This design was run with a modified .lib file in place of the original IHP SG13G2 PDK's. Gate delays, capacitances and power were changed (see the excerpt below), so these are not the results of the original IHP SG13G2. The PDK's .lef, .gds and wire RC files are unchanged.

File: src/rtl/traffic_phase_arbiter.sv
// Round-robin green-phase scheduler for an intersection: latches sensor requests,
// serves one phase at a time and sequences green, yellow and all-red clearance.
module traffic_phase_arbiter #(
  parameter int N_PHASE   = 4,
  parameter int MIN_GREEN = 5,
  parameter int MAX_GREEN = 10,
  parameter int YELLOW    = 2,
  parameter int ALL_RED   = 1
) (
  input  logic                   clk,
  input  logic                   reset,
  input  logic [N_PHASE-1:0]     req,
  input  logic                   hold,
  output logic [2*N_PHASE-1:0]   lights,
  output logic [N_PHASE-1:0]     grant,
  output logic [N_PHASE-1:0]     pending,
  output logic                   busy
);

  localparam int IDX_W    = (N_PHASE > 1) ? $clog2(N_PHASE) : 1;
  localparam int CTR_TOP0 = (MAX_GREEN > YELLOW) ? MAX_GREEN : YELLOW;
  localparam int CTR_TOP  = (CTR_TOP0 > ALL_RED) ? CTR_TOP0 : ALL_RED;
  localparam int CTR_W    = (CTR_TOP > 0) ? $clog2(CTR_TOP + 1) : 1;

  localparam logic [CTR_W-1:0] MIN_G_LAST = CTR_W'(MIN_GREEN - 1);
  localparam logic [CTR_W-1:0] MAX_G_LAST = CTR_W'(MAX_GREEN - 1);
  localparam logic [CTR_W-1:0] YEL_LAST   = CTR_W'(YELLOW - 1);
  localparam logic [CTR_W-1:0] RED_LAST   = CTR_W'(ALL_RED - 1);
  localparam logic [CTR_W-1:0] CTR_ONE    = CTR_W'(1);
  localparam logic [IDX_W-1:0] LAST_RST   = IDX_W'(N_PHASE - 1);

  typedef enum logic [1:0] {
    ST_IDLE   = 2'd0,
    ST_GREEN  = 2'd1,
    ST_YELLOW = 2'd2,
    ST_CLEAR  = 2'd3
  } state_t;

  state_t             state_reg, state_next;
  logic [CTR_W-1:0]   ctr_reg, ctr_next;
  logic [IDX_W-1:0]   cur_reg, cur_next;
  logic [IDX_W-1:0]   last_reg, last_next;
  logic [N_PHASE-1:0] pending_reg, pending_next;

  logic [N_PHASE-1:0] eff;
  logic [N_PHASE-1:0] others;
  logic [N_PHASE-1:0] cur_onehot;
  logic [N_PHASE-1:0] sel_onehot;
  logic [IDX_W-1:0]   sel_idx;
  logic               start_green;
  logic               in_service;

  assign eff        = pending_reg | req;
  assign others     = eff & ~cur_onehot;
  assign in_service = (state_reg == ST_GREEN) || (state_reg == ST_YELLOW);

  // Rotating priority search: the phase after the last-granted one wins first.
  always_comb begin
    int  p;
    logic found;
    sel_idx = last_reg;
    found   = 1'b0;
    p       = 0;
    for (int k = 1; k <= N_PHASE; k++) begin
      p = (int'(last_reg) + k) % N_PHASE;
      if (!found && eff[p[IDX_W-1:0]]) begin
        sel_idx = p[IDX_W-1:0];
        found   = 1'b1;
      end
    end
  end

  generate
    for (genvar gi = 0; gi < N_PHASE; gi++) begin : g_phase
      assign cur_onehot[gi] = (cur_reg == IDX_W'(gi));
      assign sel_onehot[gi] = (sel_idx == IDX_W'(gi));
      assign grant[gi]      = cur_onehot[gi] & in_service;
      assign lights[2*gi +: 2] =
        !cur_onehot[gi]            ? 2'b00 :
        (state_reg == ST_GREEN)    ? 2'b10 :
        (state_reg == ST_YELLOW)   ? 2'b01 : 2'b00;
    end
  endgenerate

  assign busy    = (state_reg != ST_IDLE);
  assign pending = pending_reg;

  always_comb begin
    state_next  = state_reg;
    ctr_next    = ctr_reg;
    cur_next    = cur_reg;
    last_next   = last_reg;
    start_green = 1'b0;

    case (state_reg)
      ST_IDLE: begin
        if ((eff != '0) && !hold) start_green = 1'b1;
      end
      ST_GREEN: begin
        // Gap-out once minimum green is served, max-out only when someone else waits.
        if (((ctr_reg >= MIN_G_LAST) && !req[cur_reg]) ||
            ((others != '0) && (ctr_reg == MAX_G_LAST))) begin
          state_next = ST_YELLOW;
          ctr_next   = '0;
        end else if (ctr_reg < MAX_G_LAST) begin
          ctr_next = ctr_reg + CTR_ONE;
        end
      end
      ST_YELLOW: begin
        if (ctr_reg == YEL_LAST) begin
          state_next = ST_CLEAR;
          ctr_next   = '0;
        end else begin
          ctr_next = ctr_reg + CTR_ONE;
        end
      end
      ST_CLEAR: begin
        if (ctr_reg == RED_LAST) begin
          ctr_next = '0;
          if ((eff != '0) && !hold) start_green = 1'b1;
          else                      state_next  = ST_IDLE;
        end else begin
          ctr_next = ctr_reg + CTR_ONE;
        end
      end
      default: begin
        state_next = ST_IDLE;
        ctr_next   = '0;
      end
    endcase

    if (start_green) begin
      state_next = ST_GREEN;
      cur_next   = sel_idx;
      last_next  = sel_idx;
      ctr_next   = '0;
    end
  end

  // The served phase's own sensor is ignored while it holds the road; clear beats set.
  always_comb begin
    pending_next = (pending_reg | (req & ~(in_service ? cur_onehot : '0)))
                 & ~(start_green ? sel_onehot : '0);
  end

  always_ff @(posedge clk or negedge reset) begin
    if (!reset) begin
      state_reg   <= ST_IDLE;
      ctr_reg     <= '0;
      cur_reg     <= '0;
      last_reg    <= LAST_RST;
      pending_reg <= '0;
    end else begin
      state_reg   <= state_next;
      ctr_reg     <= ctr_next;
      cur_reg     <= cur_next;
      last_reg    <= last_next;
      pending_reg <= pending_next;
    end
  end

endmodule

File: config.mk
export PLATFORM = ihp-sg13g2
export DESIGN_NAME = traffic_phase_arbiter
export DESIGN_NICKNAME = d
export VERILOG_FILES = /design/src/rtl/traffic_phase_arbiter.sv
export SDC_FILE = /design/constraint.sdc
export NUM_CORES = 1
export LEC_CHECK = 0
export BUFFER_PORTS_ARGS = -buffer_cell sg13g2_buf_1
export CAP_MARGIN = 15
export CORE_AREA = 20 20 83 86
export DETAILED_ROUTE_END_ITERATION = 8
export DIE_AREA = 0 0 103 106
export LIB_FILES = /design/modified/sg13g2_stdcell_typ_1p20V_25C.lib
export PLACE_DENSITY = 0.7
export SYNTH_ARGS = -nofsm -noshare
export SYNTH_HDL_FRONTEND = slang
export SYNTH_SLANG_ARGS = --single-unit
File: constraint.sdc
create_clock -name clk -period 2.9 [get_ports clk]
set_input_delay 0.29 -clock clk [delete_from_list [all_inputs] [get_ports clk]]
set_output_delay 0.29 -clock clk [all_outputs]
set_load 0.1 [all_outputs]
File: ihp-sg13g2_excerpts/config.mk
# Some lines of ihp-sg13g2/config.mk
# The design's config.mk overrides what is set with ?=.
export DONT_USE_CELLS += \
sg13g2_lgcp_1 \
sg13g2_sighold \
sg13g2_slgcp_1 \
sg13g2_dfrbp_2
export IO_PLACER_V ?= Metal2
export IO_PLACER_H ?= Metal3
export CORE_MARGIN ?= 17.5
export PLACE_DENSITY ?= 0.65
export MIN_ROUTING_LAYER    ?= Metal2
export MAX_ROUTING_LAYER    ?= Metal5
File: ihp-sg13g2_excerpts/tech.lef
# Some lines of ihp-sg13g2/lef/sg13g2_tech.lef
LAYER Metal2
  TYPE ROUTING ;
  DIRECTION VERTICAL ;
  PITCH 0.48 ;
  WIDTH 0.20 ;
END Metal2
LAYER Metal3
  TYPE ROUTING ;
  DIRECTION HORIZONTAL ;
  PITCH 0.42 ;
  WIDTH 0.20 ;
END Metal3
LAYER Metal4
  TYPE ROUTING ;
  DIRECTION VERTICAL ;
  PITCH 0.48 ;
  WIDTH 0.20 ;
END Metal4
LAYER Metal5
  TYPE ROUTING ;
  DIRECTION HORIZONTAL ;
  PITCH 0.42 ;
  WIDTH 0.20 ;
END Metal5
# Some lines of ihp-sg13g2/lef/sg13g2_stdcell.lef
SITE CoreSite
  CLASS CORE ;
  SIZE 0.48 BY 3.78 ;
END CoreSite
File: ihp-sg13g2_excerpts/setRC.tcl
# Some lines of ihp-sg13g2/setRC.tcl
# kohm/um and pF/um, for estimates until the routed wires are extracted.
set_layer_rc -layer Metal2 -resistance 2.53519E-03 -capacitance 1.69121E-04
set_layer_rc -layer Metal3 -resistance 1.54329E-03 -capacitance 1.82832E-04
set_layer_rc -layer Metal4 -resistance 6.31424E-04 -capacitance 1.66454E-04
set_layer_rc -layer Metal5 -resistance 6.84051E-04 -capacitance 8.57431E-05
set_wire_rc -signal -resistance 2.07259E-03 -capacitance 1.73072E-04
set_wire_rc -clock -resistance 2.48603E-03 -capacitance 1.44812E-04
File: ihp-sg13g2_excerpts/modified/cells.lib
/* modified .lib (not the original values) */
/* Excerpt of the modified library that the flow read. Cells: for some kinds of gate, the type with
   the most total area after synthesis (run 1). It also covers part of the worst setup path after
   synthesis (run 1). Some of that path's arcs have their delay table, with only the index points
   near the path's slews and loads. Where several tables fit an arc's edges, the slowest sets its
   delay; tables that set no delay on this path are left out. Further tables are examples, with
   their first few index points only. Everything else is left out. */
/* /design/modified/sg13g2_stdcell_typ_1p20V_25C.lib (modified) */
library (sg13g2_stdcell_typ_1p20V_25C) {
  delay_model : table_lookup;
  capacitive_load_unit (1,pf);
  leakage_power_unit : "1pW";
  time_unit : "1ns";
  voltage_unit : "1V";
  nom_voltage : 1.2;
  power_lut_template (POWER_7x7ds1) {
    variable_1 : input_transition_time;
    variable_2 : total_output_net_capacitance;
  }
  lu_table_template (TIMING_DELAY_7x7ds1) {
    variable_1 : input_net_transition;
    variable_2 : total_output_net_capacitance;
  }
  power_lut_template (passive_POWER_7x1ds1) {
    variable_1 : input_transition_time;
  }
  cell (sg13g2_a21o_1) {
    area : 12.7008;
    cell_leakage_power : 147.215;
    pin (X) {
      direction : "output";
      function : "((A1*A2)+B1)";
      internal_power () {
        related_pin : "B1";
        rise_power (POWER_7x7ds1) {
          index_1 ("0.0186, 0.0966, 0.174");
          index_2 ("0.001, 0.0234, 0.039");
          values ( \
            "0.00620261, 0.0066156, 0.00661703", \
            "0.00584927, 0.00619977, 0.00633285", \
            "0.0058563, 0.00608972, 0.00610513" \
          );
        }
      }
    }
    pin (A1) {
      direction : "input";
      capacitance : 0.00323392;
    }
    pin (A2) {
      direction : "input";
      capacitance : 0.00334073;
    }
    pin (B1) {
      direction : "input";
      capacitance : 0.00313164;
    }
  }
  cell (sg13g2_a221oi_1) {
    area : 14.5152;
    pin (Y) {
      direction : "output";
      function : "!((A1*A2)+(B1*B2)+C1)";
      timing () {
        related_pin : "A2";
        timing_sense : negative_unate;
        timing_type : combinational;
        when : "(A1 * !B1 * !B2 * !C1)";
        cell_fall (TIMING_DELAY_7x7ds1) {
          index_1 ("0.174, 0.3294, 0.6408");
          index_2 ("0.001, 0.0234, 0.039");
          values ( \
            "0.163628, 0.33007, 0.428922", \
            "0.215724, 0.412076, 0.520868", \
            "0.290156, 0.542914, 0.672806" \
          );
        }
      }
    }
    pin (A1) {
      direction : "input";
      capacitance : 0.00353019;
    }
    pin (A2) {
      direction : "input";
      capacitance : 0.00357294;
    }
    pin (B1) {
      direction : "input";
      capacitance : 0.00348019;
    }
    pin (B2) {
      direction : "input";
      capacitance : 0.0035945;
    }
    pin (C1) {
      direction : "input";
      capacitance : 0.00339852;
    }
  }
  cell (sg13g2_and2_1) {
    area : 9.072;
    cell_leakage_power : 152.747;
    pin (X) {
      direction : "output";
      function : "(A*B)";
      timing () {
        related_pin : "A";
        timing_sense : positive_unate;
        timing_type : combinational;
        cell_rise (TIMING_DELAY_7x7ds1) {
          index_1 ("0.0186, 0.0966");
          index_2 ("0.001, 0.0234");
          values ( \
            "0.0828719, 0.168853", \
            "0.123109, 0.210306" \
          );
        }
      }
    }
    pin (A) {
      direction : "input";
      capacitance : 0.0020849;
    }
    pin (B) {
      direction : "input";
      capacitance : 0.00207962;
    }
  }
  cell (sg13g2_buf_4) {
    area : 14.5152;
    cell_leakage_power : 333.98;
    pin (X) {
      direction : "output";
      function : "A";
      timing () {
        related_pin : "A";
        timing_sense : positive_unate;
        timing_type : combinational;
        cell_fall (TIMING_DELAY_7x7ds1) {
          index_1 ("0.0186, 0.0966, 0.174");
          index_2 ("0.001, 0.0936, 0.156");
          values ( \
            "0.0892958, 0.181104, 0.231744", \
            "0.142778, 0.236029, 0.286894", \
            "0.178071, 0.274304, 0.325123" \
          );
        }
      }
    }
    pin (A) {
      direction : "input";
      capacitance : 0.00425747;
    }
  }
  cell (sg13g2_dfrbpq_1) {
    area : 48.9888;
    cell_leakage_power : 423.728;
    pin (Q) {
      direction : "output";
      function : "IQ";
      timing () {
        related_pin : "CLK";
        timing_sense : non_unate;
        timing_type : rising_edge;
        cell_rise (TIMING_DELAY_7x7ds1) {
          index_1 ("0.0186, 0.0966");
          index_2 ("0.0648, 0.108, 0.18");
          values ( \
            "0.525318, 0.711803, 1.02252", \
            "0.584448, 0.771057, 1.08197" \
          );
        }
      }
    }
    pin (CLK) {
      direction : "input";
      capacitance : 0.00218805;
      internal_power () {
        rise_power (passive_POWER_7x1ds1) {
          index_1 ("0.0186, 0.0966");
          values ( \
            "0.0104945, 0.0101275" \
          );
        }
      }
    }
    pin (D) {
      direction : "input";
      capacitance : 0.0011215;
    }
    pin (RESET_B) {
      direction : "input";
      capacitance : 0.00401846;
    }
    ff (IQ,IQN) {
      clear : "RESET_B'";
      clocked_on : "CLK";
      next_state : "D";
    }
  }
  cell (sg13g2_inv_1) {
    area : 5.4432;
    cell_leakage_power : 41.5821;
    pin (Y) {
      direction : "output";
      function : "!(A)";
      timing () {
        related_pin : "A";
        timing_sense : negative_unate;
        timing_type : combinational;
        cell_rise (TIMING_DELAY_7x7ds1) {
          index_1 ("0.0186, 0.0966, 0.174");
          index_2 ("0.001, 0.0234");
          values ( \
            "0.0326979, 0.134986", \
            "0.0633351, 0.202533", \
            "0.0786403, 0.256038" \
          );
        }
      }
    }
    pin (A) {
      direction : "input";
      capacitance : 0.00240866;
    }
  }
  cell (sg13g2_mux4_1) {
    area : 38.1024;
    cell_leakage_power : 348.731;
    pin (X) {
      direction : "output";
      function : "(A0*(!S0*!S1))+(A1*(S0*!S1))+(A2*(!S0*S1))+(A3*(S0*S1))";
      timing () {
        related_pin : "A0";
        timing_sense : positive_unate;
        timing_type : combinational;
        cell_rise (TIMING_DELAY_7x7ds1) {
          index_1 ("0.0186, 0.0966, 0.174");
          index_2 ("0.001, 0.0234, 0.039");
          values ( \
            "0.170491, 0.269297, 0.325056", \
            "0.211353, 0.310326, 0.366106", \
            "0.245524, 0.345672, 0.401479" \
          );
        }
      }
    }
    pin (A0) {
      direction : "input";
      capacitance : 0.0027824;
    }
    pin (A1) {
      direction : "input";
      capacitance : 0.00275974;
    }
    pin (A2) {
      direction : "input";
      capacitance : 0.00278105;
    }
    pin (A3) {
      direction : "input";
      capacitance : 0.00284281;
    }
    pin (S0) {
      direction : "input";
      capacitance : 0.00824878;
    }
    pin (S1) {
      direction : "input";
      capacitance : 0.00501805;
    }
  }
  cell (sg13g2_nand2_1) {
    area : 7.2576;
    cell_leakage_power : 57.6844;
    pin (Y) {
      direction : "output";
      function : "!(A*B)";
      timing () {
        related_pin : "A";
        timing_sense : negative_unate;
        timing_type : combinational;
        cell_rise (TIMING_DELAY_7x7ds1) {
          index_1 ("0.0186, 0.0966");
          index_2 ("0.001, 0.0234");
          values ( \
            "0.0379391, 0.145057", \
            "0.0729884, 0.216287" \
          );
        }
      }
    }
    pin (A) {
      direction : "input";
      capacitance : 0.00294365;
    }
    pin (B) {
      direction : "input";
      capacitance : 0.00303768;
    }
  }
  cell (sg13g2_nor2_1) {
    area : 7.2576;
    cell_leakage_power : 47.2664;
    pin (Y) {
      direction : "output";
      function : "!(A+B)";
      internal_power () {
        related_pin : "B";
        rise_power (POWER_7x7ds1) {
          index_1 ("0.0186, 0.0966");
          index_2 ("0.001, 0.0234");
          values ( \
            "0.00249055, 0.00295639", \
            "0.00239755, 0.00267397" \
          );
        }
      }
    }
    pin (A) {
      direction : "input";
      capacitance : 0.00343597;
    }
    pin (B) {
      direction : "input";
      capacitance : 0.00329854;
    }
  }
  cell (sg13g2_nor3_1) {
    area : 9.072;
    pin (Y) {
      direction : "output";
      function : "!(A+B+C)";
      timing () {
        related_pin : "A";
        timing_sense : negative_unate;
        timing_type : combinational;
        cell_rise (TIMING_DELAY_7x7ds1) {
          index_1 ("0.174, 0.3294");
          index_2 ("0.001, 0.0234");
          values ( \
            "0.15559, 0.428582", \
            "0.18299, 0.480506" \
          );
        }
      }
    }
    pin (A) {
      direction : "input";
      capacitance : 0.00340241;
    }
    pin (B) {
      direction : "input";
      capacitance : 0.00341515;
    }
    pin (C) {
      direction : "input";
      capacitance : 0.0032756;
    }
  }
  cell (sg13g2_nor4_1) {
    area : 10.8864;
    pin (Y) {
      direction : "output";
      function : "!(A+B+C+D)";
      timing () {
        related_pin : "B";
        timing_sense : negative_unate;
        timing_type : combinational;
        cell_rise (TIMING_DELAY_7x7ds1) {
          index_1 ("0.0186, 0.0966");
          index_2 ("0.001, 0.0234, 0.039");
          values ( \
            "0.146484, 0.498717, 0.740597", \
            "0.179566, 0.533421, 0.776091" \
          );
        }
      }
    }
    pin (A) {
      direction : "input";
      capacitance : 0.00337503;
    }
    pin (B) {
      direction : "input";
      capacitance : 0.00339339;
    }
    pin (C) {
      direction : "input";
      capacitance : 0.00335873;
    }
    pin (D) {
      direction : "input";
      capacitance : 0.00320083;
    }
  }
  cell (sg13g2_nor4_2) {
    area : 21.7728;
    pin (Y) {
      direction : "output";
      function : "!(A+B+C+D)";
      timing () {
        related_pin : "A";
        timing_sense : negative_unate;
        timing_type : combinational;
        cell_fall (TIMING_DELAY_7x7ds1) {
          index_1 ("0.6408, 1.263");
          index_2 ("0.001, 0.0468");
          values ( \
            "0.198454, 0.41276", \
            "0.26445, 0.570879" \
          );
        }
      }
    }
    pin (A) {
      direction : "input";
      capacitance : 0.00650753;
    }
    pin (B) {
      direction : "input";
      capacitance : 0.00646039;
    }
    pin (C) {
      direction : "input";
      capacitance : 0.00640943;
    }
    pin (D) {
      direction : "input";
      capacitance : 0.00625339;
    }
  }
  cell (sg13g2_o21ai_1) {
    area : 9.072;
    cell_leakage_power : 157.034;
    pin (Y) {
      direction : "output";
      function : "!((A1+A2)*B1)";
      timing () {
        related_pin : "A1";
        timing_sense : negative_unate;
        timing_type : combinational;
        cell_rise (TIMING_DELAY_7x7ds1) {
          index_1 ("0.0186, 0.0966");
          index_2 ("0.001, 0.0234, 0.039");
          values ( \
            "0.0634994, 0.212446, 0.314435", \
            "0.0905809, 0.24323, 0.345488" \
          );
        }
      }
    }
    pin (A1) {
      direction : "input";
      capacitance : 0.00384357;
    }
    pin (A2) {
      direction : "input";
      capacitance : 0.00380828;
    }
    pin (B1) {
      direction : "input";
      capacitance : 0.00365898;
    }
  }
  cell (sg13g2_or2_1) {
    area : 9.072;
    cell_leakage_power : 140.172;
    pin (X) {
      direction : "output";
      function : "(A+B)";
      timing () {
        related_pin : "B";
        timing_sense : positive_unate;
        timing_type : combinational;
        cell_fall (TIMING_DELAY_7x7ds1) {
          index_1 ("0.0966, 0.174");
          index_2 ("0.001, 0.0234, 0.039");
          values ( \
            "0.178145, 0.277268, 0.331901", \
            "0.212374, 0.313784, 0.368769" \
          );
        }
      }
    }
    pin (A) {
      direction : "input";
      capacitance : 0.00222187;
    }
    pin (B) {
      direction : "input";
      capacitance : 0.00206741;
    }
  }
  cell (sg13g2_xnor2_1) {
    area : 14.5152;
    cell_leakage_power : 208.401;
    pin (Y) {
      direction : "output";
      function : "!(A^B)";
      timing () {
        related_pin : "A";
        timing_sense : non_unate;
        timing_type : combinational;
        cell_rise (TIMING_DELAY_7x7ds1) {
          index_1 ("0.0186, 0.0966");
          index_2 ("0.001, 0.0234, 0.039");
          values ( \
            "0.0772425, 0.264709, 0.392413", \
            "0.116352, 0.310388, 0.438608" \
          );
        }
      }
    }
    pin (A) {
      direction : "input";
      capacitance : 0.00624019;
    }
    pin (B) {
      direction : "input";
      capacitance : 0.00564802;
    }
  }
}
Results with the modified .lib:
# Word-level counts from Yosys, hierarchy flattened
# Cells that the tools add are included.
# totals
ff_bits,14
output_inout_bits,17
elab_cells,108
# op_classes
addsub,5
magnitude_cmp,7
eq_ne,16
mux,40
n_bitwise,12
n_reduce_logical,23
# op_table
cell,n
2-bit 2-to-1 mux,14
4-bit 2-to-1 mux,7
"2-bit by 3-bit less-than comparator with 1-bit output, second input constant",5
4-bit bitwise AND,3
"2-bit equality test, second input constant",6
4-bit NOT,3
4-bit case mux with 3 select lines,1
4-bit nonzero test,3
1-bit 2-to-1 mux,11
1-bit binary-select mux with 2-bit select,5
4-bit OR,2
"2-bit by 1-bit equality test with 1-bit output, second input constant",3
1-bit logical AND,6
2-bit logical NOT,3
"3-bit by 2-bit inequality test with 1-bit output, second input constant",2
"3-bit inequality test, second input constant",2
2-bit case mux with 3 select lines,1
1-bit logical NOT,5
5-bit AND reduction,1
"2-bit by 1-bit adder with 2-bit output, second input constant",2
"2-bit adder, second input constant",2
"4-bit by 1-bit adder with 4-bit output, second input constant",1
1-bit bitwise AND,4
"4-bit by 1-bit equality test with 1-bit output, second input constant",1
other kinds (9),10

# Longest topological paths before layout
# Gate-level depths: netlist (run 1).
# depth
word_depth,17
ltp_mapped,7
ltp_nobuf,6

# Worst setup path after synthesis (run 1)
# Ideal clock, no wire load.
# synth_path
path_kind,flip-flop to flip-flop
startpoint,register pending_reg[0] (netlist: pending[0])
endpoint,register ctr_reg[1]
setup_ns,0.189
arrival_time_ns,2.122
t_required_ns,2.711
slack_ns,0.589
stages_incl_launch_ff,8
path_cell_list,dfrbpq_1 nor4_2 nor3_1 a221oi_1 or2_1 buf_4 nor4_1 a21o_1
# synth_between
elab_chain_cells,8
word_cells_on_any_way,16
# synth_lines
item,line_no,source
from (decl),43,"logic [N_PHASE-1:0] pending_reg, pending_next;"
from (signal assigned),158,pending_reg <= pending_next;
4-bit OR *,53,assign eff = pending_reg | req;
4-bit nonzero test / 4-bit bitwise AND (equally long branches),"97, 120, 54",
1-bit logical AND / 4-bit nonzero test (equally long branches),"97, 120, 102",
1-bit 2-to-1 mux / 1-bit logical AND (equally long branches),"97, 120, 102",
1-bit 2-to-1 mux / 1-bit logical OR (equally long branches),"118, 101",
1-bit case mux with 2 select lines / 4-bit 2-to-1 mux (equally long branches),"95, 101",
4-bit by 2-bit inequality test with 1-bit output (no source line) (tied with other cells),--,
2-bit AND reduction (no source line) / 4-bit 2-to-1 mux (equally long branches),--,
to (signal assigned),155,ctr_reg <= ctr_next;
to (decl),40,"logic [CTR_W-1:0] ctr_reg, ctr_next;"
# Mark *: on every way between the ends. The rest lies on a longest branch, timed or not.
# A chain may end at the register's enable or synchronous reset.

# Final worst setup path (run 1)
# layout_path
startpoint,register state_reg[0]
endpoint,output port grant[0]
# layout_between
elab_chain_cells,3
word_cells_on_any_way,4
# layout_lines
item,line_no,source
from (decl),39,"state_t state_reg, state_next;"
from (signal assigned),154,state_reg <= state_next;
2-bit by 1-bit equality test with 1-bit output / 2-bit equality test (equally long branches),55,assign in_service = (state_reg == ST_GREEN) || (state_reg == ST_YELLOW);
1-bit logical OR *,55,
1-bit bitwise AND *,77,assign grant[gi] = cur_onehot[gi] & in_service;
to (decl),15,"output logic [N_PHASE-1:0] grant,"
# Marks and branches as above.

# Cells and area after synthesis (run 1), for the excerpt's cell types
# synth_cells_by_type
cell_type,n,total_area_um2
dfrbpq_1,14,685.8
nor2_1,24,174.2
a21o_1,8,101.6
o21ai_1,11,99.8
nand2_1,10,72.6
inv_1,10,54.4
nor4_1,5,54.4
and2_1,5,45.4
nor4_2,2,43.5
mux4_1,1,38.1
a221oi_1,2,29.0
buf_4,2,29.0
or2_1,3,27.2
nor3_1,2,18.1
xnor2_1,1,14.5
other types (12),32,337.2
total,132,1825.0

# Worst setup path after synthesis (run 1), arc by arc
# Ideal clock, no wire load.
# synth_path_start
path_kind,flip-flop to flip-flop
launch_clk_at_ns,0.0000
# synth_path_arcs
cell_type,arc,edge_in_out,input_transition_ns,fanout,load_pF,cell_delay_ns
dfrbpq_1,CLK -> Q,rise -> rise,0.0000,4,0.1134,0.7207
nor4_2,A -> Y,rise -> fall,0.7235,3,0.0138,0.2704
nor3_1,A -> Y,fall -> rise,0.2046,2,0.0073,0.2386
a221oi_1,A2 -> Y,rise -> fall,0.1852,2,0.0052,0.1993
or2_1,B -> X,fall -> fall,0.1547,1,0.0041,0.2177
buf_4,A -> X,fall -> fall,0.0524,5,0.0167,0.1282
nor4_1,B -> Y,fall -> rise,0.0414,1,0.0032,0.1909
a21o_1,B1 -> X,rise -> rise,0.1687,1,0.0011,0.1564
# synth_path_end
arrival_time_ns,2.1222
t_required_ns,2.7108
slack_ns,0.5887

Results with the modified .lib:
==> results of run 1 <==
==> cell type report <==
class	instances	area, µm²	share of cell area [%]
multi-input cells	105	1050	52.1
inverters	10	54.4	2.71
clock buffers	3	27.2	1.35
flip-flops and latches	14	686	34.1
repair buffers	27	196	9.74
==> where the power goes <==
part	internal (mW)	switching, mW
combinational	0.191	0.511
clock	0.0236	0.0348
sequential	0.356	0.0790
==> final timing paths <==
path | from | end | slack [ps] | depth (start not counted)
max in group asynchronous | reset | state_reg[1] | 2000 | 2
setup reg to reg | cur_reg[1] | ctr_reg[1] | 700 | 7
hold reg to reg | state_reg[1] | state_reg[1] | 560 | 2
hold / removal | req[3] | pending[3] | 390 | 3
setup / recovery | state_reg[0] | grant[0] | 470 | 6
min in group asynchronous | reset | pending[3] | 480 | 1
==> cell usage after synthesis (all sizes together) <==
cell type / instances
nor2: 24
dfrbpq: 14
o21ai: 11
inv: 10
nand2: 10
a21oi: 9
a21o: 8
a22oi: 7
nor4: 7
nor2b: 6
and2: 5
nand2b: 4
buf: 3
or2: 3
a221oi: 2
nor3: 2
or3: 2
mux2: 1
mux4: 1
nand4: 1
or4: 1
xnor2: 1
==> routing by layer <==
metal   share of wire [%]  routed length [µm]  up-vias  track usage, %
Metal4                2.5                  96        0               0
Metal2                 57                2170      436            14.3
Metal5                  0                   0        -               0
Metal1                  -                   -      527               -
Metal3                 41                1550       28            7.34
==> critical path, stage by stage, from the launching register on <==
cell and delay [ps]:
dfrbpq_1 400, inv_1 180, nand2_1 360, nand2_1 140, nand2_1 180, inv_1 90, buf_1 520
==> metrics by stage <==
stage | utilization, % | power (mW) | area, µm² | cells | hold WS [ps]
global route | 53.3 | 1.27 | 2010 | 159 | 369
detailed placement | 52.6 | 1.14 | 1980 | 156 | 521
finish | 53.3 | 1.19 | 2010 | 159 | 389
CTS | 53.3 | 1.20 | 2010 | 159 | 383
floorplan | - | 1.01 | 1830 | 132 | 441
global placement | 52.6 | 1.13 | 1980 | 156 | 532
==> cell usage in the layout, fill, tap and decap left out <==
cell	instances
buf_1	27
nor2_1	24
dfrbpq_1	14
o21ai_1	11
inv_1	10
nand2_1	10
a21oi_1	8
a21o_1	8
a22oi_1	7
nor2b_1	6
and2_1	5
nor4_1	5
nand2b_1	3
or2_1	3
buf_2	3
nor4_2	2
nor3_1	2
a221oi_1	2
mux2_1	1
or3_2	1
a21oi_2	1
nand2b_2	1
mux4_1	1
xnor2_1	1
nand4_1	1
or3_1	1
or4_1	1
==> logic make-up (layout without fill, tap and decap cells) <==
family | count (synthesis) | after routing | share of synthesized area (%)
AND/OR/NAND/NOR | 65 | 65 | 32.0
AO/OA/AOI/OAI | 37 | 37 | 21.6
flip-flops | 14 | 14 | 37.6
buffers and inverters | 13 | 40 | 4.97
multiplexers | 2 | 2 | 3.08
XOR/XNOR | 1 | 1 | 0.795
==> metrics.md, run 1 <==
| Metric | Value |
|---|---|
| Status | `finished clean` |
| N_diodes | `0` |
| # IOs | `24` |
| Post-DP HPWL | `3140 µm` |
| Syn nets | `139` |
| HP Class | `input pin to flip-flop` |
| Wire per inst | `24.0 µm` |
| Synth area leader | `dfrbpq_1` |
| Setup Slack @ Placement | `785 ps` |
| Die ar. | `10,900 µm²` |
| Post-cts sizing count | `0` |
| Crit path DAT | `2140 ps` |
| Buffers added on ports | `23` |
| Remaining DRCs | `0` |
| Synth Instances | `132` |
| Fin crit period | `2430 ps` |
| Sink Count | `14` |
| Rows | `16` |
| CTS H-Tree Depth | `1` |
| Worst EP required | `2610 ps` |
| Endpoint class of the critical path | `output port` |
| CTS tree | `done` |
| Fmax | `0.412 GHz` |
| Die boundary height | `106 µm` |
| Area grow syn2layout | `10.2%` |
| Initial core utilization | `48.4%` |
| Top-area cell type share of the netlist area | `37.6%` |
| Pwr Density | `594 nW/µm²` |
| Crit Path Class | `flip-flop to output port` |
| Total of max-cap violations | `0` |
| Vias | `991` |
| Tap Count | `0` |
| Fin crit share | `83.6%` |
| Total gr overflow | `0` |
| GRT Util Overall | `5.15%` |
| CP max FO | `7` |
| Layout Nets | `168` |
| Drt first pass iters | `4` |
| Cts hold-fix bufs | `0` |
| Worst VDD drop | `0.00475 V` |
| Max Slew Vio Count | `0` |
| Vias/cell | `6.23` |
| Worst-margin pin slew | `622 ps` |
| Post-synth cell types | `27` |
| Critical Path Source Type | `flip-flop` |
| Synthesized area per cell | `13.8 µm²` |
| Flops & latches, synth | `14` |
| TritonCTS Buffers | `3` |
| Top cells by area, synth | `dfrbpq_1, nor2_1, a21o_1` |
| Antenna Violating Nets Remaining | `0` |
| Vias in the first global route | `993` |
| Placer Congestion | `0.523` |
| Worst Skew | `4.03 ps` |
| Iter 0 DRT Violations | `66` |
| Max Buffers Root-to-Sink | `2` |
| Post-CTS Setup Bufs | `0` |
| Root buf cell | `buf_2` |
| Detailed Route WL | `3820 µm` |
| Setup violations, final | `0` |
| RSZ-0062 raised after global routing | `no` |
| Fin worst setup slack | `475 ps` |
| Die width | `103 µm` |
| Share of layout cells above drive strength 1 | `5.03%` |
| Max-fanout violation count | `0` |
| Clock slew at reported path FFs | `100 ps` |
| Clock Latency Late Sink | `260 ps` |
| Cell Area, Synth | `1830 µm²` |
| Register area share after synthesis | `37.6%` |
| Synth Warn # | `1` |
| Setup tns final | `0 ps` |
| Fillers | `227` |
| Hold Fails Final Rpt | `0` |
| Initial antenna violation count | `0` |
| P_leak | `75.0 nW` |
| Slew HR | `75.2%` |
| Global-route wire length before repair | `6230 µm` |
| Largest net degree at the start of global routing | `9` |
| Core ar. | `3770 µm²` |
No activity file was read; power rests on OpenSTA's default activity.
==> run 2, diff against run 1 <==
PLACE_DENSITY = 0.73   (was 0.7)
clock period = 2.1 ns   (was 2.9 ns; I/O delays follow)
Results with the modified .lib:
==> metrics.md, run 2 (same netlist as run 1, synthesis figures left out) <==
| Metric | Value |
|---|---|
| CP max FO | `6` |
| Critical Path Source Type | `flip-flop` |
| Area grow syn2layout | `26.9%` |
| Die ar. | `10,900 µm²` |
| Area of the multi-input gates | `1100 µm²` |
| Fin crit share | `99.8%` |
| Max Buffers Root-to-Sink | `2` |
| Global-route wire length before repair | `6500 µm` |
| Delay of the slowest critical-path stage | `380 ps` |
| CTS H-Tree Depth | `1` |
| DP Cell Count | `161` |
| Crit Path Class | `flip-flop to flip-flop` |
| Placer Congestion | `0.520` |
| Post-DP HPWL | `3220 µm` |
| Layout Nets | `191` |
| Setup tns final | `0 ps` |
| Die width | `103 µm` |
| Commonest non-fill, non-tap cell in the layout | `buf_1` |
| Largest net degree at the start of global routing | `9` |
| Antenna Violating Nets Remaining | `0` |
| Vias/cell | `6.14` |
| Post-Layout Cell Count | `183` |
| Clk network pwr share | `4.5%` |
| Sw power | `0.928 mW` |
| Tap Count | `0` |
| Status | `finished clean` |
| Slowest cell on the critical path | `dfrbpq_2` |
| Most frequent cells in the layout | `buf_1, nor2_1, inv_1, o21ai_1, dfrbpq_2` |
| Initial antenna violation count | `0` |
| Sink Count | `14` |
| FF+latch area | `706 µm²` |
| Fin crit period | `2100 ps` |
| Max-fanout violation count | `0` |
| Sw Ratio | `50.2%` |
| Crit path DAT | `2210 ps` |
| Clock slew at reported path FFs | `110 ps` |
| Share of layout cells above drive strength 1 | `21.3%` |
| Flop pwr share | `33.2%` |
| P_leak | `68.8 nW` |
| N_diodes | `0` |
| Internal power | `0.919 mW` |
| Core ar. | `3770 µm²` |
| Pwr Density | `797 nW/µm²` |
| # IOs | `24` |
| Worst-margin pin slew | `614 ps` |
| Die boundary height | `106 µm` |
| Crit-path cells | `or3_2 -> nor4_1 -> o21ai_1 -> o21ai_1 -> buf_1 -> o21ai_1 -> a21o_1` |
| Hold Fails Final Rpt | `0` |
| CTS tree | `done` |
| Cts hold-fix bufs | `0` |
| Slew HR | `75.5%` |
| Vias | `1,123` |
| Crit-path most repeated cell | `o21ai_1` |
| Fmax | `0.477 GHz` |
| Worst EP required | `2210 ps` |
| Endpoint class of the critical path | `flip-flop` |
| HP Class | `input pin to flip-flop` |
| RSZ-0062 raised after global routing | `yes` |
| Detailed Route WL | `4370 µm` |
| TritonCTS Buffers | `3` |
| Initial core utilization | `48.4%` |
| Rows | `16` |
| GRT Util Overall | `5.28%` |
| Clock Latency Late Sink | `270 ps` |
| Worst VDD drop | `0.00493 V` |
| Remaining DRCs | `0` |
| Fillers | `211` |
| Vias in the first global route | `1,051` |
| Buffers added on ports | `23` |
| Max Slew Vio Count | `0` |
| Worst Skew | `9.05 ps` |
| Setup violations, final | `0` |
| Iter 0 DRT Violations | `63` |
| Combinational share of power | `62.2%` |
| Drt first pass iters | `4` |
| Root buf cell | `buf_2` |
| Total of max-cap violations | `0` |
| Wire per inst | `23.9 µm` |
| Final Core Density | `61.4%` |
| Total gr overflow | `0` |
[run 2: cell types whose count changed in the layout (fill, tap and decap cells not counted), moves of 6 or more]
cell | before | now
dfrbpq_1 | 14 | 3
buf_2 | 3 | 9
dfrbpq_2 | 0 | 11
buf_1 | 27 | 39
[run 2: worst paths after layout]
check	slack (ps)	start	depth (start not counted)	end
setup / recovery	4	ctr_reg[1]	7	ctr_reg[2]
hold / removal	310	req[2]	3	pending[2]
setup reg to reg	4	ctr_reg[1]	7	ctr_reg[2]
hold reg to reg	570	pending[0]	2	pending[0]
max in group asynchronous	1280	reset	2	last_reg[0]
min in group asynchronous	390	reset	1	pending[2]
[run 2: power groups by stage]
stage / clock (mW) / sequential (mW) / combinational, mW
2_1_floorplan: 0 / 0.712 / 0.692
3_3_place_gp: 0 / 0.615 / 1.00
4_1_cts: 0.0866 / 0.612 / 1.02
3_5_place_dp: 0 / 0.618 / 1.02
5_1_grt: 0.0966 / 0.628 / 1.23
6_report: 0.0840 / 0.614 / 1.15
[run 2: area by class of cell]
class	instances	area share [%]
timing repair buffer	50	18.5
sequential	14	30.5
clock inverter	1	0.235
clock buffer	3	1.17
inverter	10	2.35
multi-input combinational	105	47.3
[run 2: through the flow]
stage / hold WS (ps) / area (µm²) / setup WS (ps) / total power [mW]
6_report: 312 / 2320 / 3.54 / 1.85
5_1_grt: 298 / 2320 / -102 / 1.96
4_1_cts: 312 / 2110 / 25.3 / 1.72
3_5_place_dp: 508 / 2070 / 69.1 / 1.63
3_3_place_gp: 491 / 2070 / 137 / 1.62
2_1_floorplan: 361 / 1830 / 5.15 / 1.40
[run 2: critical path, delay by kind of cell, from the launching register on]
kind	cells	cell delay, ps
AO/OA/AOI/OAI	4	700
buffers and inverters	1	220
AND/OR/NAND/NOR	2	620
flip-flops	1	380
[run 2: per-layer routing]
layer	up-vias	wire length, µm	GRT usage [%]
Metal5	-	0	0
Metal4	0	266	0
Metal3	43	1630	7.04
Metal2	505	2470	15.4
Metal1	575	-	-
[run 2: repair_timing]
item	4_1_cts	5_1_grt
setup buffers	0	18
endpoints found under the setup margin	6	15
pin swaps	0	9
gates resized for setup	3	16
==> run 3, diff against run 2 <==
SETUP_SLACK_MARGIN = 0.1   (was unset)
Results with the modified .lib:
==> metrics.md, run 3 (same netlist as run 1, synthesis figures left out) <==
| Metric | Value |
|---|---|
| Status | `finished with violations` |
| Failing checks | `negative setup slack` |
| Fmax | `0.472 GHz` |
| Post-placement cell area | `2080 µm²` |
| HP Class | `input pin to flip-flop` |
| Crit-path cells | `nor2_1 -> a22oi_1 -> a221oi_1 -> o21ai_1 -> nor4_1 -> a21o_1` |
| Pwr Density | `798 nW/µm²` |
| WL Metal4 | `463 µm` |
| CP max FO | `8` |
| Max-fanout violation count | `0` |
| R2r worst-path depth | `6` |
| # IOs | `24` |
| Worst Skew | `15.7 ps` |
| Final hold slack | `278 ps` |
| Rows | `16` |
| Commonest non-fill, non-tap cell in the layout | `buf_1` |
| N_diodes | `0` |
| GRT Util Overall | `5.26%` |
| Fin crit share | `101%` |
| Final Power | `1.94 mW` |
| Worst setup startpoint | `cur_reg[0]` |
| Clock Latency Late Sink | `260 ps` |
| Worst VDD drop | `0.00491 V` |
| Largest net degree at the start of global routing | `9` |
| Initial antenna violation count | `0` |
| Worst EP required | `2170 ps` |
| Placer Congestion | `0.519` |
| Final Core Density | `64.3%` |
| Delay of the slowest critical-path stage | `410 ps` |
| Reg-to-Reg End | `ctr_reg[2]` |
| Highest metal used | `Metal4` |
| Endpoint class of the critical path | `flip-flop` |
| Core ar. | `3770 µm²` |
| Slowest cell on the critical path | `dfrbpq_2` |
| Initial core utilization | `48.4%` |
| Setup violations, final | `1` |
| Die width | `103 µm` |
| Worst R2R Setup Slack | `-20 ps` |
| Total of max-cap violations | `0` |
| Hold Fails Final Rpt | `0` |
| Cts hold-fix bufs | `0` |
| Fin crit period | `2120 ps` |
| Max Buffers Root-to-Sink | `2` |
| Tap Count | `0` |
| Die ar. | `10,900 µm²` |
| Design Area, Final | `2430 µm²` |
| Root buf cell | `buf_2` |
| Worst r2r src | `cur_reg[0]` |
| Buffers added on ports | `23` |
| TritonCTS Buffers | `3` |
| Vias in the first global route | `1,032` |
| Remaining DRCs | `0` |
| Wire per inst | `24.0 µm` |
| CTS tree | `done` |
| RSZ-0062 raised after global routing | `yes` |
| Vias/cell | `6.43` |
| Crit Path Class | `flip-flop to flip-flop` |
| P_leak | `70.5 nW` |
| Slew HR | `75.2%` |
| Max Slew Vio Count | `0` |
| Antenna Violating Nets Remaining | `0` |
| Global-route wire length before repair | `6330 µm` |
| Share of layout cells above drive strength 1 | `26.2%` |
| Most frequent cells in the layout | `buf_1, nor2_1, o21ai_1, dfrbpq_2, inv_1` |
| Total gr overflow | `0` |
| Post-DP HPWL | `3120 µm` |
| Critical Path Source Type | `flip-flop` |
| Clock slew at reported path FFs | `120 ps` |
| Iter 0 DRT Violations | `120` |
| Vias | `1,177` |
| Die boundary height | `106 µm` |
| Crit path DAT | `2190 ps` |
| Layout Nets | `191` |
| Worst-margin pin slew | `621 ps` |
| Detailed Route WL | `4390 µm` |
| Fin worst setup slack | `-19.0 ps` |
| Crit path to | `ctr_reg[2]` |
| Sink Count | `14` |
| Area grow syn2layout | `32.9%` |
| CTS H-Tree Depth | `1` |
| Routed Metal2 length | `2280 µm` |
| WL Metal3 | `1640 µm` |
| Fillers | `183` |
| Drt first pass iters | `4` |
==> run 3: how the worst min path moves through the flow <==
stage / end / slack (ps) / start / cells after the start
final: pending[2] / 280 / req[2] / 3
after detailed placement: pending[2] / 510 / pending[2] / 2
after CTS: pending[2] / 260 / req[2] / 3
after global routing: pending[2] / 270 / req[2] / 3
after global placement: pending[2] / 490 / pending[2] / 2
after floorplan: ctr_reg[0] / 360 / reset / 0
==> run 3: per-stage QoR <==
step / setup WS [ps] / std cells / setup TNS [ps]
final: -19.0 / 183 / -19.0
after global placement: 135 / 162 / 0
after floorplan: 5.15 / 132 / 0
after CTS: 104 / 169 / 0
after detailed placement: 56.3 / 162 / 0
after global routing: -98.9 / 183 / -245
==> run 3: area by class of cell <==
class	instances	area, µm²	area share, %
Clock inverter	1	5.44	0.224
Multi-Input combinational cell	105	1130	46.7
Timing Repair Buffer	50	499	20.6
Clock buffer	3	27.2	1.12
Inverter	10	56.2	2.32
Sequential cell	14	706	29.1
==> run 3: routing by layer <==
layer | vias up | GRT usage [%]
Metal3 | 79 | 6.98
Metal1 | 574 | -
Metal2 | 524 | 15.4
Metal5 | - | 0
Metal4 | 0 | 0
==> run 3: repair_timing <==
item,in CTS,in global routing
endpoints found under the setup margin,11,20
pin swaps,3,10
setup buffers,3,14
gates resized for setup,10,26
==> run 3: power breakdown <==
part / internal (mW) / switching [mW] / total, mW
Clock: 0.0338 / 0.0518 / 0.0856
Combinational: 0.440 / 0.796 / 1.24
Sequential: 0.508 / 0.107 / 0.615
Total: 0.981 / 0.955 / 1.94
==> run 3: critical path: cells and delay by family (launching register included) <==
family	cells	cell delay [ps]
and+or+nand+nor	2	450
DFF	1	410
AOI/OAI and AO/OA	4	1080
